$ cat src/rtl/adder_arb_pkg.sv
// Shared types and helpers for the adder_arbiter slice: output-stage state
// encoding and the requester-ID width helper.
package adder_arb_pkg;

  // Output register occupancy: EMPTY means no response held, FULL means
  // rsp_* carries a result waiting for the consumer.
  typedef enum logic {
    EMPTY = 1'b0,
    FULL  = 1'b1
  } out_state_e;

  // Requester-ID width: $clog2(n), but never narrower than one bit.
  function automatic int idw(input int n);
    return (n > 1) ? $clog2(n) : 1;
  endfunction

endpackage

$ cat src/rtl/adder_arbiter_if.sv
// Bundle of request and response handshake signals for adder_arbiter.
//
// Handshake semantics (both channels): a transfer happens on a rising clock
// edge where valid and ready are both high. A requester that raises
// req_valid[i] keeps req_a/req_b slice i stable and req_valid[i] high until
// it sees req_ready[i]. The response side holds rsp_id/rsp_sum/rsp_cout
// stable while rsp_valid is high and rsp_ready is low.
interface adder_arbiter_if #(
  parameter int WIDTH = 8,
  parameter int NREQ  = 4,
  parameter int IDW   = adder_arb_pkg::idw(NREQ)
);

  logic [NREQ-1:0]       req_valid;
  logic [NREQ-1:0]       req_ready;
  logic [NREQ*WIDTH-1:0] req_a;
  logic [NREQ*WIDTH-1:0] req_b;
  logic                  rsp_valid;
  logic                  rsp_ready;
  logic [IDW-1:0]        rsp_id;
  logic [WIDTH-1:0]      rsp_sum;
  logic                  rsp_cout;

  // Client side: requesters and the response consumer.
  modport master (
    output req_valid, req_a, req_b, rsp_ready,
    input  req_ready, rsp_valid, rsp_id, rsp_sum, rsp_cout
  );

  // Arbiter side.
  modport slave (
    input  req_valid, req_a, req_b, rsp_ready,
    output req_ready, rsp_valid, rsp_id, rsp_sum, rsp_cout
  );

endinterface

$ cat src/rtl/adder.sv
// Plain WIDTH-bit ripple-carry adder with carry in and carry out.
module adder #(
  parameter int WIDTH = 8
) (
  input  logic [WIDTH-1:0] a,
  input  logic [WIDTH-1:0] b,
  input  logic             cin,
  output logic [WIDTH-1:0] sum,
  output logic             cout
);

  // Ripple the carry bit by bit from LSB to MSB.
  always_comb begin
    logic c;
    c   = cin;
    sum = '0;
    for (int i = 0; i < WIDTH; i++) begin
      sum[i] = a[i] ^ b[i] ^ c;
      c      = (a[i] & b[i]) | (c & (a[i] ^ b[i]));
    end
    cout = c;
  end

endmodule

$ cat src/rtl/adder_arbiter_rr_arbiter.sv
// Combinational requester search for adder_arbiter.
// Default: round-robin, first set request at or above ptr with wrap.
// With ADDER_ARB_FIXED_PRIO_EN defined: lowest index wins, ptr ignored.
module rr_arbiter #(
  parameter int NREQ = 4,
  parameter int IDW  = 1
) (
  input  logic [NREQ-1:0] req,
  input  logic [IDW-1:0]  ptr,
  input  logic            en,
  output logic [NREQ-1:0] grant,
  output logic [IDW-1:0]  grant_idx,
  output logic            grant_any
);

`ifdef ADDER_ARB_FIXED_PRIO_EN
  logic unused_ptr;
  assign unused_ptr = ^ptr;
`endif

  // Walk search steps in priority order; the candidate for each step is
  // matched against every index so no variable bit-select is needed.
  always_comb begin
    int   idx;
    logic found;
    grant     = '0;
    grant_idx = '0;
    found     = 1'b0;
    idx       = 0;
    for (int i = 0; i < NREQ; i++) begin
`ifdef ADDER_ARB_FIXED_PRIO_EN
      idx = i;
`else
      idx = int'(ptr) + i;
      if (idx >= NREQ) idx = idx - NREQ;
`endif
      for (int j = 0; j < NREQ; j++) begin
        if (en && !found && req[j] && (idx == j)) begin
          found     = 1'b1;
          grant[j]  = 1'b1;
          grant_idx = IDW'(j);
        end
      end
    end
    grant_any = found;
  end

endmodule

$ cat src/rtl/adder_arbiter.sv
// adder_arbiter: shares one ripple-carry adder among NREQ requesters and
// returns one registered, ID-tagged result per grant on a single response
// port. Optional build macro: ADDER_ARB_FIXED_PRIO_EN selects fixed
// lowest-index-wins priority instead of round-robin.
module adder_arbiter
  import adder_arb_pkg::*;
#(
  parameter int WIDTH = 8,
  parameter int NREQ  = 4
) (
  input  logic            clk,
  input  logic            rst_n,
  adder_arbiter_if.slave  bus,
  output out_state_e      dbg_state
);

  localparam int IDW = idw(NREQ);

  out_state_e       state_q, state_d;
  logic [IDW-1:0]   ptr_q, ptr_d;
  logic [IDW-1:0]   id_q, id_d;
  logic [WIDTH-1:0] sum_q, sum_d;
  logic             cout_q, cout_d;

  logic             can_accept;
  logic [NREQ-1:0]  grant;
  logic [IDW-1:0]   grant_idx;
  logic             grant_any;
  logic [WIDTH-1:0] op_a, op_b;
  logic [WIDTH-1:0] add_sum;
  logic             add_cout;

  // The output register can take a new result when it is empty or is
  // being drained this very cycle (back-to-back, no bubble).
  assign can_accept = (state_q == EMPTY) || bus.rsp_ready;

  rr_arbiter #(
    .NREQ (NREQ),
    .IDW  (IDW)
  ) u_arb (
    .req       (bus.req_valid),
    .ptr       (ptr_q),
    .en        (can_accept),
    .grant     (grant),
    .grant_idx (grant_idx),
    .grant_any (grant_any)
  );

  // Steer the granted requester's operands into the shared adder.
  always_comb begin
    op_a = '0;
    op_b = '0;
    for (int i = 0; i < NREQ; i++) begin
      if (grant_idx == IDW'(i)) begin
        op_a = bus.req_a[i*WIDTH +: WIDTH];
        op_b = bus.req_b[i*WIDTH +: WIDTH];
      end
    end
  end

  adder #(
    .WIDTH (WIDTH)
  ) u_adder (
    .a    (op_a),
    .b    (op_b),
    .cin  (1'b0),
    .sum  (add_sum),
    .cout (add_cout)
  );

  // Next state: capture on grant, otherwise drop to EMPTY when drained.
  always_comb begin
    state_d = state_q;
    ptr_d   = ptr_q;
    id_d    = id_q;
    sum_d   = sum_q;
    cout_d  = cout_q;
    if (grant_any) begin
      state_d = FULL;
      id_d    = grant_idx;
      sum_d   = add_sum;
      cout_d  = add_cout;
`ifdef ADDER_ARB_FIXED_PRIO_EN
      ptr_d   = ptr_q;
`else
      ptr_d   = (grant_idx == IDW'(NREQ - 1)) ? '0 : grant_idx + IDW'(1);
`endif
    end else if ((state_q == FULL) && bus.rsp_ready) begin
      state_d = EMPTY;
    end
  end

  // State, pointer and response registers; reset discards any held result.
  always_ff @(posedge clk or negedge rst_n) begin
    if (!rst_n) begin
      state_q <= EMPTY;
      ptr_q   <= '0;
      id_q    <= '0;
      sum_q   <= '0;
      cout_q  <= 1'b0;
    end else begin
      state_q <= state_d;
      ptr_q   <= ptr_d;
      id_q    <= id_d;
      sum_q   <= sum_d;
      cout_q  <= cout_d;
    end
  end

  assign bus.req_ready = grant;
  assign bus.rsp_valid = (state_q == FULL);
  assign bus.rsp_id    = id_q;
  assign bus.rsp_sum   = sum_q;
  assign bus.rsp_cout  = cout_q;
  assign dbg_state     = state_q;

endmodule

$ cat src/flat_wrapper.sv
// flat-port wrapper written by rule: the top's interface ports become plain ports
module adder_arbiter_flat import adder_arb_pkg::*;
#(
  parameter int WIDTH = 8,
  parameter int NREQ  = 4
)
  (clk, rst_n, dbg_state, bus_req_valid, bus_req_a, bus_req_b, bus_rsp_ready, bus_req_ready, bus_rsp_valid, bus_rsp_id, bus_rsp_sum, bus_rsp_cout);
  adder_arbiter_if #(.WIDTH(WIDTH), .NREQ(NREQ)) bus_i ();
  input  logic clk;
  input  logic rst_n;
  output out_state_e dbg_state;
  input wire logic [$bits(bus_i.req_valid)-1:0] bus_req_valid;
  input wire logic [$bits(bus_i.req_a)-1:0] bus_req_a;
  input wire logic [$bits(bus_i.req_b)-1:0] bus_req_b;
  input wire logic [$bits(bus_i.rsp_ready)-1:0] bus_rsp_ready;
  output wire logic [$bits(bus_i.req_ready)-1:0] bus_req_ready;
  output wire logic [$bits(bus_i.rsp_valid)-1:0] bus_rsp_valid;
  output wire logic [$bits(bus_i.rsp_id)-1:0] bus_rsp_id;
  output wire logic [$bits(bus_i.rsp_sum)-1:0] bus_rsp_sum;
  output wire logic [$bits(bus_i.rsp_cout)-1:0] bus_rsp_cout;
  assign bus_i.req_valid = bus_req_valid;
  assign bus_i.req_a = bus_req_a;
  assign bus_i.req_b = bus_req_b;
  assign bus_i.rsp_ready = bus_rsp_ready;
  assign bus_req_ready = bus_i.req_ready;
  assign bus_rsp_valid = bus_i.rsp_valid;
  assign bus_rsp_id = bus_i.rsp_id;
  assign bus_rsp_sum = bus_i.rsp_sum;
  assign bus_rsp_cout = bus_i.rsp_cout;
  adder_arbiter #(.WIDTH(WIDTH), .NREQ(NREQ)) u_core (.clk(clk), .rst_n(rst_n), .bus(bus_i), .dbg_state(dbg_state));
endmodule
$ cat config.mk
export PLATFORM = ihp-sg13g2
export DESIGN_NAME = adder_arbiter_flat
export DESIGN_NICKNAME = d
export VERILOG_FILES = /design/src/rtl/adder_arb_pkg.sv /design/src/rtl/adder_arbiter_if.sv /design/src/rtl/adder.sv /design/src/rtl/adder_arbiter_rr_arbiter.sv /design/src/rtl/adder_arbiter.sv /design/src/flat_wrapper.sv
export SDC_FILE = /design/constraint.sdc
export NUM_CORES = 1
export LEC_CHECK = 0
export ABC_AREA = 1
export BUFFER_PORTS_ARGS = -buffer_cell sg13g2_buf_4
export CAP_MARGIN = 5
export CORE_MARGIN = 25
export CORE_UTILIZATION = 49
export DETAILED_ROUTE_END_ITERATION = 8
export GPL_ROUTABILITY_DRIVEN = 0
export HOLD_SLACK_MARGIN = 0.05
export PLACE_DENSITY = 0.83
export SLEW_MARGIN = 30
export SYNTH_ARGS = -nofsm -noshare
export SYNTH_HDL_FRONTEND = slang
export SYNTH_SLANG_ARGS = --single-unit
$ cat constraint.sdc
create_clock -name clk -period 3.14 [get_ports clk]
set_input_delay 0.314 -clock clk [delete_from_list [all_inputs] [get_ports clk]]
set_output_delay 0.314 -clock clk [all_outputs]
set_load 0.02 [all_outputs]
# Word level (Yosys, flattened, before mapping)
# Cells that the tools add are included.
word_totals:
  elab_cells: 201
  register_bits: 14
  input_bits: 71
  output_inout_bits: 17
op_classes:
  muxes: 61
  magnitude_cmp: 4
  n_bitwise: 38
  n_addsub: 8
  eq_ne: 15
  n_reduce_logical: 70
ops:
  columns: ["op", "count"]
  rows:
  - ["$eq A32 B3 Y1 const B", 8]
  - ["$eq A32 B2 Y1 const B", 4]
  - ["$logic_not A32 Y1", 4]
  - ["$mux W32", 4]
  - ["$mux W8", 8]
  - ["$logic_and A1 B1 Y1", 48]
  - ["$mux W1", 34]
  - ["$mux W2", 15]
  - ["$and A1 B1 Y1", 15]
  - ["$logic_not A1 Y1", 15]
  - ["$xor A1 B1 Y1", 15]
  - ["$sub A3 B3 Y4 const B", 3]
  - ["$ge A3 B3 Y1 const B", 3]
  - ["$or A1 B1 Y1", 7]
  - ["$add A2 B2 Y3 const B", 2]
  - ["$eq A2 B2 Y1 const B", 2]
  - ["$sub A2 B3 Y4 const B", 1]
  - ["$add A2 B1 Y3 const B", 1]
  - ["$ge A2 B3 Y1 const B", 1]
  - ["$add A2 B1 Y2 const B", 1]
  - ["$eq A2 B1 Y1 const B", 1]
  - ["$logic_not A2 Y1", 1]
  - ["$reduce_bool A2 Y1", 1]
  - ["$logic_or A1 B1 Y1", 1]
  - ["$not A1 Y1", 1]

# Longest topological paths before layout
logic_depth:
  ltp_word: 100
  ltp_mapped: 34
  depth_no_buf: 34

# Cells and area by module
# Synthesis repeated with hierarchy kept, for this count alone.
unflattened:
  cells_unflattened: 291
  hier_area_um2: 3445.5
modules_own_cells:
  columns: ["mod", "instances", "cells_each", "area_per_inst_um2", "seq_area_each_um2"]
  rows:
  - ["adder_arbiter", 1, 179, 2389.6, 685.8]
  - ["rr_arbiter", 1, 68, 584.2, 0.0]
  - ["adder", 1, 44, 471.7, 0.0]

# Worst setup path after synthesis
# No wires, ideal clock.
synth_path:
  kind: "input to register"
  startpoint: "in bus_rsp_ready"
  endpoint: "reg u_core.cout_q, in the netlist u_core.bus.rsp_cout"
  path_slack_ps: 600
  required_ps: 3021
  t_arrival_ps: 2422
  path_buffers: 1
  setup_ps: 119
  path_stages: 30
  path_cell_list: "nor2_2 > nor2b_2 > nand2_2 > nand2_2 > nor2_2 > nand4_1 > nor3_2 > nand4_1 > nor3_1 > nand3_1 > nand2_2 > buf_8 > nor2_1 > and2_1 > nor3_1 > xnor2_1 > nand2_1 > nand2_2 > nand2_2 > nand2_2 > nand2_2 > nand2_2 > nand2_2 > nand2_2 > nand2_2 > nand2_2 > nand2_2 > nand2_1 > nand2_1 > nand2_1"
synth_between:
  elab_chain_len: 99
  elab_cells_between_ends: 135
  cone_classes: "eq/ne (3); mux (39); bitwise (29); reduce/logical (64)"
synth_lines:
  columns: ["item", "line_no", "text"]
  rows:
  - ["start, declared", "flat_wrapper.sv:15", "input wire logic [$bits(bus_i.rsp_ready)-1:0] bus_rsp_ready;"]
  - ["$logic_or A1 B1 Y1 (*)", "adder_arbiter.sv:35", "assign can_accept = (state_q == EMPTY) || bus.rsp_ready;"]
  - ["$logic_and A1 B1 Y1 (2 in series)", "adder_arbiter_rr_arbiter.sv:38", "if (en && !found && req[j] && (idx == j)) begin"]
  - ["$mux W1", "adder_arbiter_rr_arbiter.sv:38", null]
  - ["$logic_not A1 Y1", "adder_arbiter_rr_arbiter.sv:38", null]
  - ["$logic_and A1 B1 Y1 (3 in series)", "adder_arbiter_rr_arbiter.sv:38", null]
  - ["$mux W1", "adder_arbiter_rr_arbiter.sv:38", null]
  - ["$logic_not A1 Y1", "adder_arbiter_rr_arbiter.sv:38", null]
  - ["$logic_and A1 B1 Y1 (3 in series)", "adder_arbiter_rr_arbiter.sv:38", null]
  - ["(+78 left out)", null, null]
  - ["$and A1 B1 Y1", "adder.sv:19", "c = (a[i] & b[i]) | (c & (a[i] ^ b[i]));"]
  - ["$or A1 B1 Y1", "adder.sv:19", null]
  - ["$and A1 B1 Y1", "adder.sv:19", null]
  - ["$or A1 B1 Y1", "adder.sv:19", null]
  - ["$and A1 B1 Y1", "adder.sv:19", null]
  - ["$or A1 B1 Y1", "adder.sv:19", null]
  - ["$and A1 B1 Y1", "adder.sv:19", null]
  - ["$or A1 B1 Y1", "adder.sv:19", null]
  - ["end signal, assigned", "adder_arbiter.sv:106", "cout_q <= cout_d;"]
  - ["end, declared", "adder_arbiter.sv:23", "logic cout_q, cout_d;"]
# Mark *: on every way between the ends. The rest lies on a longest branch, timed or not.
# A chain may end at the register's enable or synchronous reset.

# Final worst setup path
layout_path:
  startpoint: "reg u_core.state_q, in the netlist u_core.bus.rsp_valid"
  endpoint: "reg u_core.cout_q, in the netlist u_core.bus.rsp_cout"
layout_between:
  elab_chain_len: 100
  elab_cells_between_ends: 136
  cone_classes: "eq/ne (3); mux (39); bitwise (30); reduce/logical (64)"
layout_lines:
  columns: ["item", "line_no", "text"]
  rows:
  - ["start, declared", "adder_arbiter.sv:19", "out_state_e state_q, state_d;"]
  - ["start signal, assigned", "adder_arbiter.sv:102", "state_q <= state_d;"]
  - ["$not A1 Y1 (*)", "adder_arbiter.sv:35", null]
  - ["$logic_or A1 B1 Y1 (*)", "adder_arbiter.sv:35", null]
  - ["$logic_and A1 B1 Y1 (2 in series)", "adder_arbiter_rr_arbiter.sv:38", null]
  - ["$mux W1", "adder_arbiter_rr_arbiter.sv:38", null]
  - ["$logic_not A1 Y1", "adder_arbiter_rr_arbiter.sv:38", null]
  - ["$logic_and A1 B1 Y1 (3 in series)", "adder_arbiter_rr_arbiter.sv:38", null]
  - ["$mux W1", "adder_arbiter_rr_arbiter.sv:38", null]
  - ["$logic_not A1 Y1", "adder_arbiter_rr_arbiter.sv:38", null]
  - ["(+81 left out)", null, null]
  - ["$and A1 B1 Y1", "adder.sv:19", null]
  - ["$or A1 B1 Y1", "adder.sv:19", null]
  - ["$and A1 B1 Y1", "adder.sv:19", null]
  - ["$or A1 B1 Y1", "adder.sv:19", null]
  - ["$and A1 B1 Y1", "adder.sv:19", null]
  - ["$or A1 B1 Y1", "adder.sv:19", null]
  - ["$and A1 B1 Y1", "adder.sv:19", null]
  - ["$or A1 B1 Y1", "adder.sv:19", null]
# Marks and branches as above.

==> reports/results.txt <==
Run status: complete, no violations
Number of detailed-route iterations in the first pass: 4
Number of remaining DRC errors: 0
Vias post-DR: 1798
Crit path top cell by count: sg13g2_nand2_2
Sum of negative setup slack: 0 ns
Type of the tightest min-delay check: flip-flop to flip-flop
Number of DRC markers after the initial detailed-route iteration: 53
WHS: 0.302 ns
Flop and latch count out of synthesis: 14
Worst Reg2Reg Path Length in Cells: 28
Hold-fix buffer count after cts: 0
Number of buffer cells added on primary ports: 87
Clock buffer count from CTS: 3
Number of global-route vias before repair: 1931
Crit path buf inv count: 2
Share of the core filled with cells in the final layout: 0.769
Unique cell type count in the Yosys netlist: 26
Endpoint required time on the critical path: 3.20 ns
Layout Cells excl Fill: 344
Number of nets at the end of the flow: 417
Maximum number of pins on one net before global-route repair: 9
Peak Freq: 0.351 GHz
Num tapcells: 0
Vert. Die Dim: 125 um
Crit path launch: u_core.bus.rsp_valid
Final hold violation count: 0
Clock transition at the register clock pins on the worst setup and hold paths after CTS: 0.04 ns
Pins over their fanout limit: 0
Effective utilization at floorplan: 0.518
Slowest cell delay on critical path: 0.25 ns
Final clock skew: 0.00169 ns
Yosys warns: 1
Kind of critical path: flip-flop to flip-flop
Top Family by Delay on Critical Path: simple AND/OR/NAND/NOR gates
Unrepaired setup endpoints after global routing: false
Syn nets: 319
Routed wire per std cell: 22.3 um
Cell Area, Synth: 2770 um2
Worst Tran Pin Value: 0.253 ns
Root cell of the clock tree: sg13g2_buf_4
Kind of start point of the critical path: flip-flop
Area growth from synthesis to final layout: 48.5%
Cell count after synthesis: 248
Routed Wire Length: 7690 um
Placement row count: 19
Initial antenna violation count: 0
Antenna viol nets, final: 0
Post-Synthesis Mean Instance Area: 11.2 um2
Multiplexer share of the synthesized area: 0
Clock latency at the later pin of the worst-skew pair: 0.17 ns
Type of destination of the critical path: flip-flop
Most frequent cells after synthesis: sg13g2_nand2_1 (49), sg13g2_nor2_1 (29), sg13g2_inv_1 (25), sg13g2_nand2_2 (19), sg13g2_a22oi_1 (18)
Area occupied by registers: 686 um2
Dpl cells: 338
GRT Total Usage: 0.0668
Wire length of the first global-routing pass: 11900 um
Worst relative slew slack: 0.899
Critical path fanouts, max: 8
Hold Startpoint: u_core.bus.rsp_id[0]
Tmin final: 2.85 ns
Combined area of the multi-input logic cells: 1860 um2
Yosys top cell by area: sg13g2_dfrbpq_1
Number of top-level pins: 88
Primary flip-flop cell chosen by synthesis mapping: sg13g2_dfrbpq_1
Sequential-to-total area share from yosys stat: 0.248
Most common cell in the netlist: sg13g2_nand2_1
Ratio of cells with drive above 1 in the final layout: 0.355
Compound-gate portion of the synthesized area: 0.131
Levels on crit path: 28
Endpoint arrival time on the critical path: 2.91 ns
Worst-path cell with the longest stage delay: sg13g2_nor2_1
Period Utilization, post-route: 0.907
Die Footprint: 15700 um2
Count of maximum capacitance violations: 0
Clock tree from TritonCTS: done
Antenna Cells: 0
Horiz. Die Dim: 125 um
Launching point of the worst reg2reg path: u_core.bus.rsp_valid
Crit Reg-Reg Endpoint: u_core.bus.rsp_cout
Core box area: 5340 um2
CTS HTree Levels: 1
Post-synthesis simple-gate area fraction: 0.466
Main combinational cell family by area after synthesis: simple AND/OR/NAND/NOR gates
Sink Count: 14
Sum of overflow across all layers after global routing: 0
Synth top area share: 0.248
Number of max-slew violations in the final report: 0
Capture point of the critical path: u_core.bus.rsp_cout
Final Setup Violations: 0
Detail Placement HPWL: 6840 um
R2r setup slk: 0.29 ns
Fill count: 270
Via density: 5.23
XOR/XNOR Fraction of Synth Area: 0.0682
Clk buf depth: 2
Area contributors post-synth: sg13g2_dfrbpq_1 (25%), sg13g2_nand2_1 (13%), sg13g2_nor2_1 (7.6%)
## through the flow
stage	cell area [um2]	setup WS, ns
6_report	4110	0.291
5_1_grt	4110	0.0108
4_1_cts	4060	0.269
3_5_place_dp	4020	0.169
3_3_place_gp	4020	0.256
2_1_floorplan	2770	0.600
## worst min-delay path: stages (launching register included)
cell	delay (ns)
sg13g2_dfrbpq_1	0.18
sg13g2_inv_1	0.04
sg13g2_a21oi_1	0.05
## how the worst min path moves through the flow
| stage | end | depth (start not counted) | slack [ns] |
|---|---|---|---|
| CTS | u_core.bus.rsp_id[0] | 2 | 0.30 |
| global route | u_core.bus.rsp_id[0] | 2 | 0.31 |
| floorplan | u_core.ptr_q[1] | 2 | 0.30 |
| finish | u_core.bus.rsp_id[0] | 2 | 0.30 |
| detailed placement | u_core.bus.rsp_cout | 2 | 0.29 |
| global placement | u_core.bus.rsp_id[0] | 2 | 0.29 |
## flip-flops by register name (all words and copies together), names as in the netlist
| name | count |
|---|---|
| u_core.bus.rsp_id | 2 |
| u_core.ptr_q | 2 |
| u_core.bus.rsp_valid | 1 |
| u_core.bus.rsp_sum | 8 |
| u_core.bus.rsp_cout | 1 |
## layer usage
layer   track usage  routed length, um  vias to the layer above
Metal5            0                  0                        -
Metal4            0                 46                        0
Metal3        0.114               3560                       10
Metal2        0.157               4080                      777
Metal1            -                  -                     1011
## cells in the final DEF, fill, tap and decap left out, types with 3 or more instances in the layout
master            n
sg13g2_a21oi_1    8
sg13g2_a22oi_1   18
sg13g2_buf_1     11
sg13g2_buf_4     90
sg13g2_dfrbpq_1  14
sg13g2_inv_1     25
sg13g2_inv_2      3
sg13g2_nand2_1   49
sg13g2_nand2_2   19
sg13g2_nand3_1   15
sg13g2_nand4_1    3
sg13g2_nor2_1    28
sg13g2_nor2_2     3
sg13g2_nor2b_1   14
sg13g2_nor3_1    12
sg13g2_nor3_2     4
sg13g2_o21ai_1    6
sg13g2_xnor2_1    7
sg13g2_xor2_1     6
## cell families (layout without fill, tap and decap cells)
logic type      Yosys count  after routing
simple gates            151            151
compound gates           35             35
buf+inv                  35            131
flops                    14             14
xor+xnor                 13             13
## what timing repair did
action                     CTS  global route
setup buffers                0             3
setup endpoints to repair    0             2
resized for setup            0             5
## cell type report
class	count	area share
Inverter	28	0.0384
Timing Repair Buffer	100	0.331
Multi-Input combinational cell	199	0.453
Sequential cell	14	0.167
Clock buffer	3	0.0106
Power is left out: the tool's default activity adds up to more than one toggle a clock period on the data nets, which glitch-free logic cannot reach.
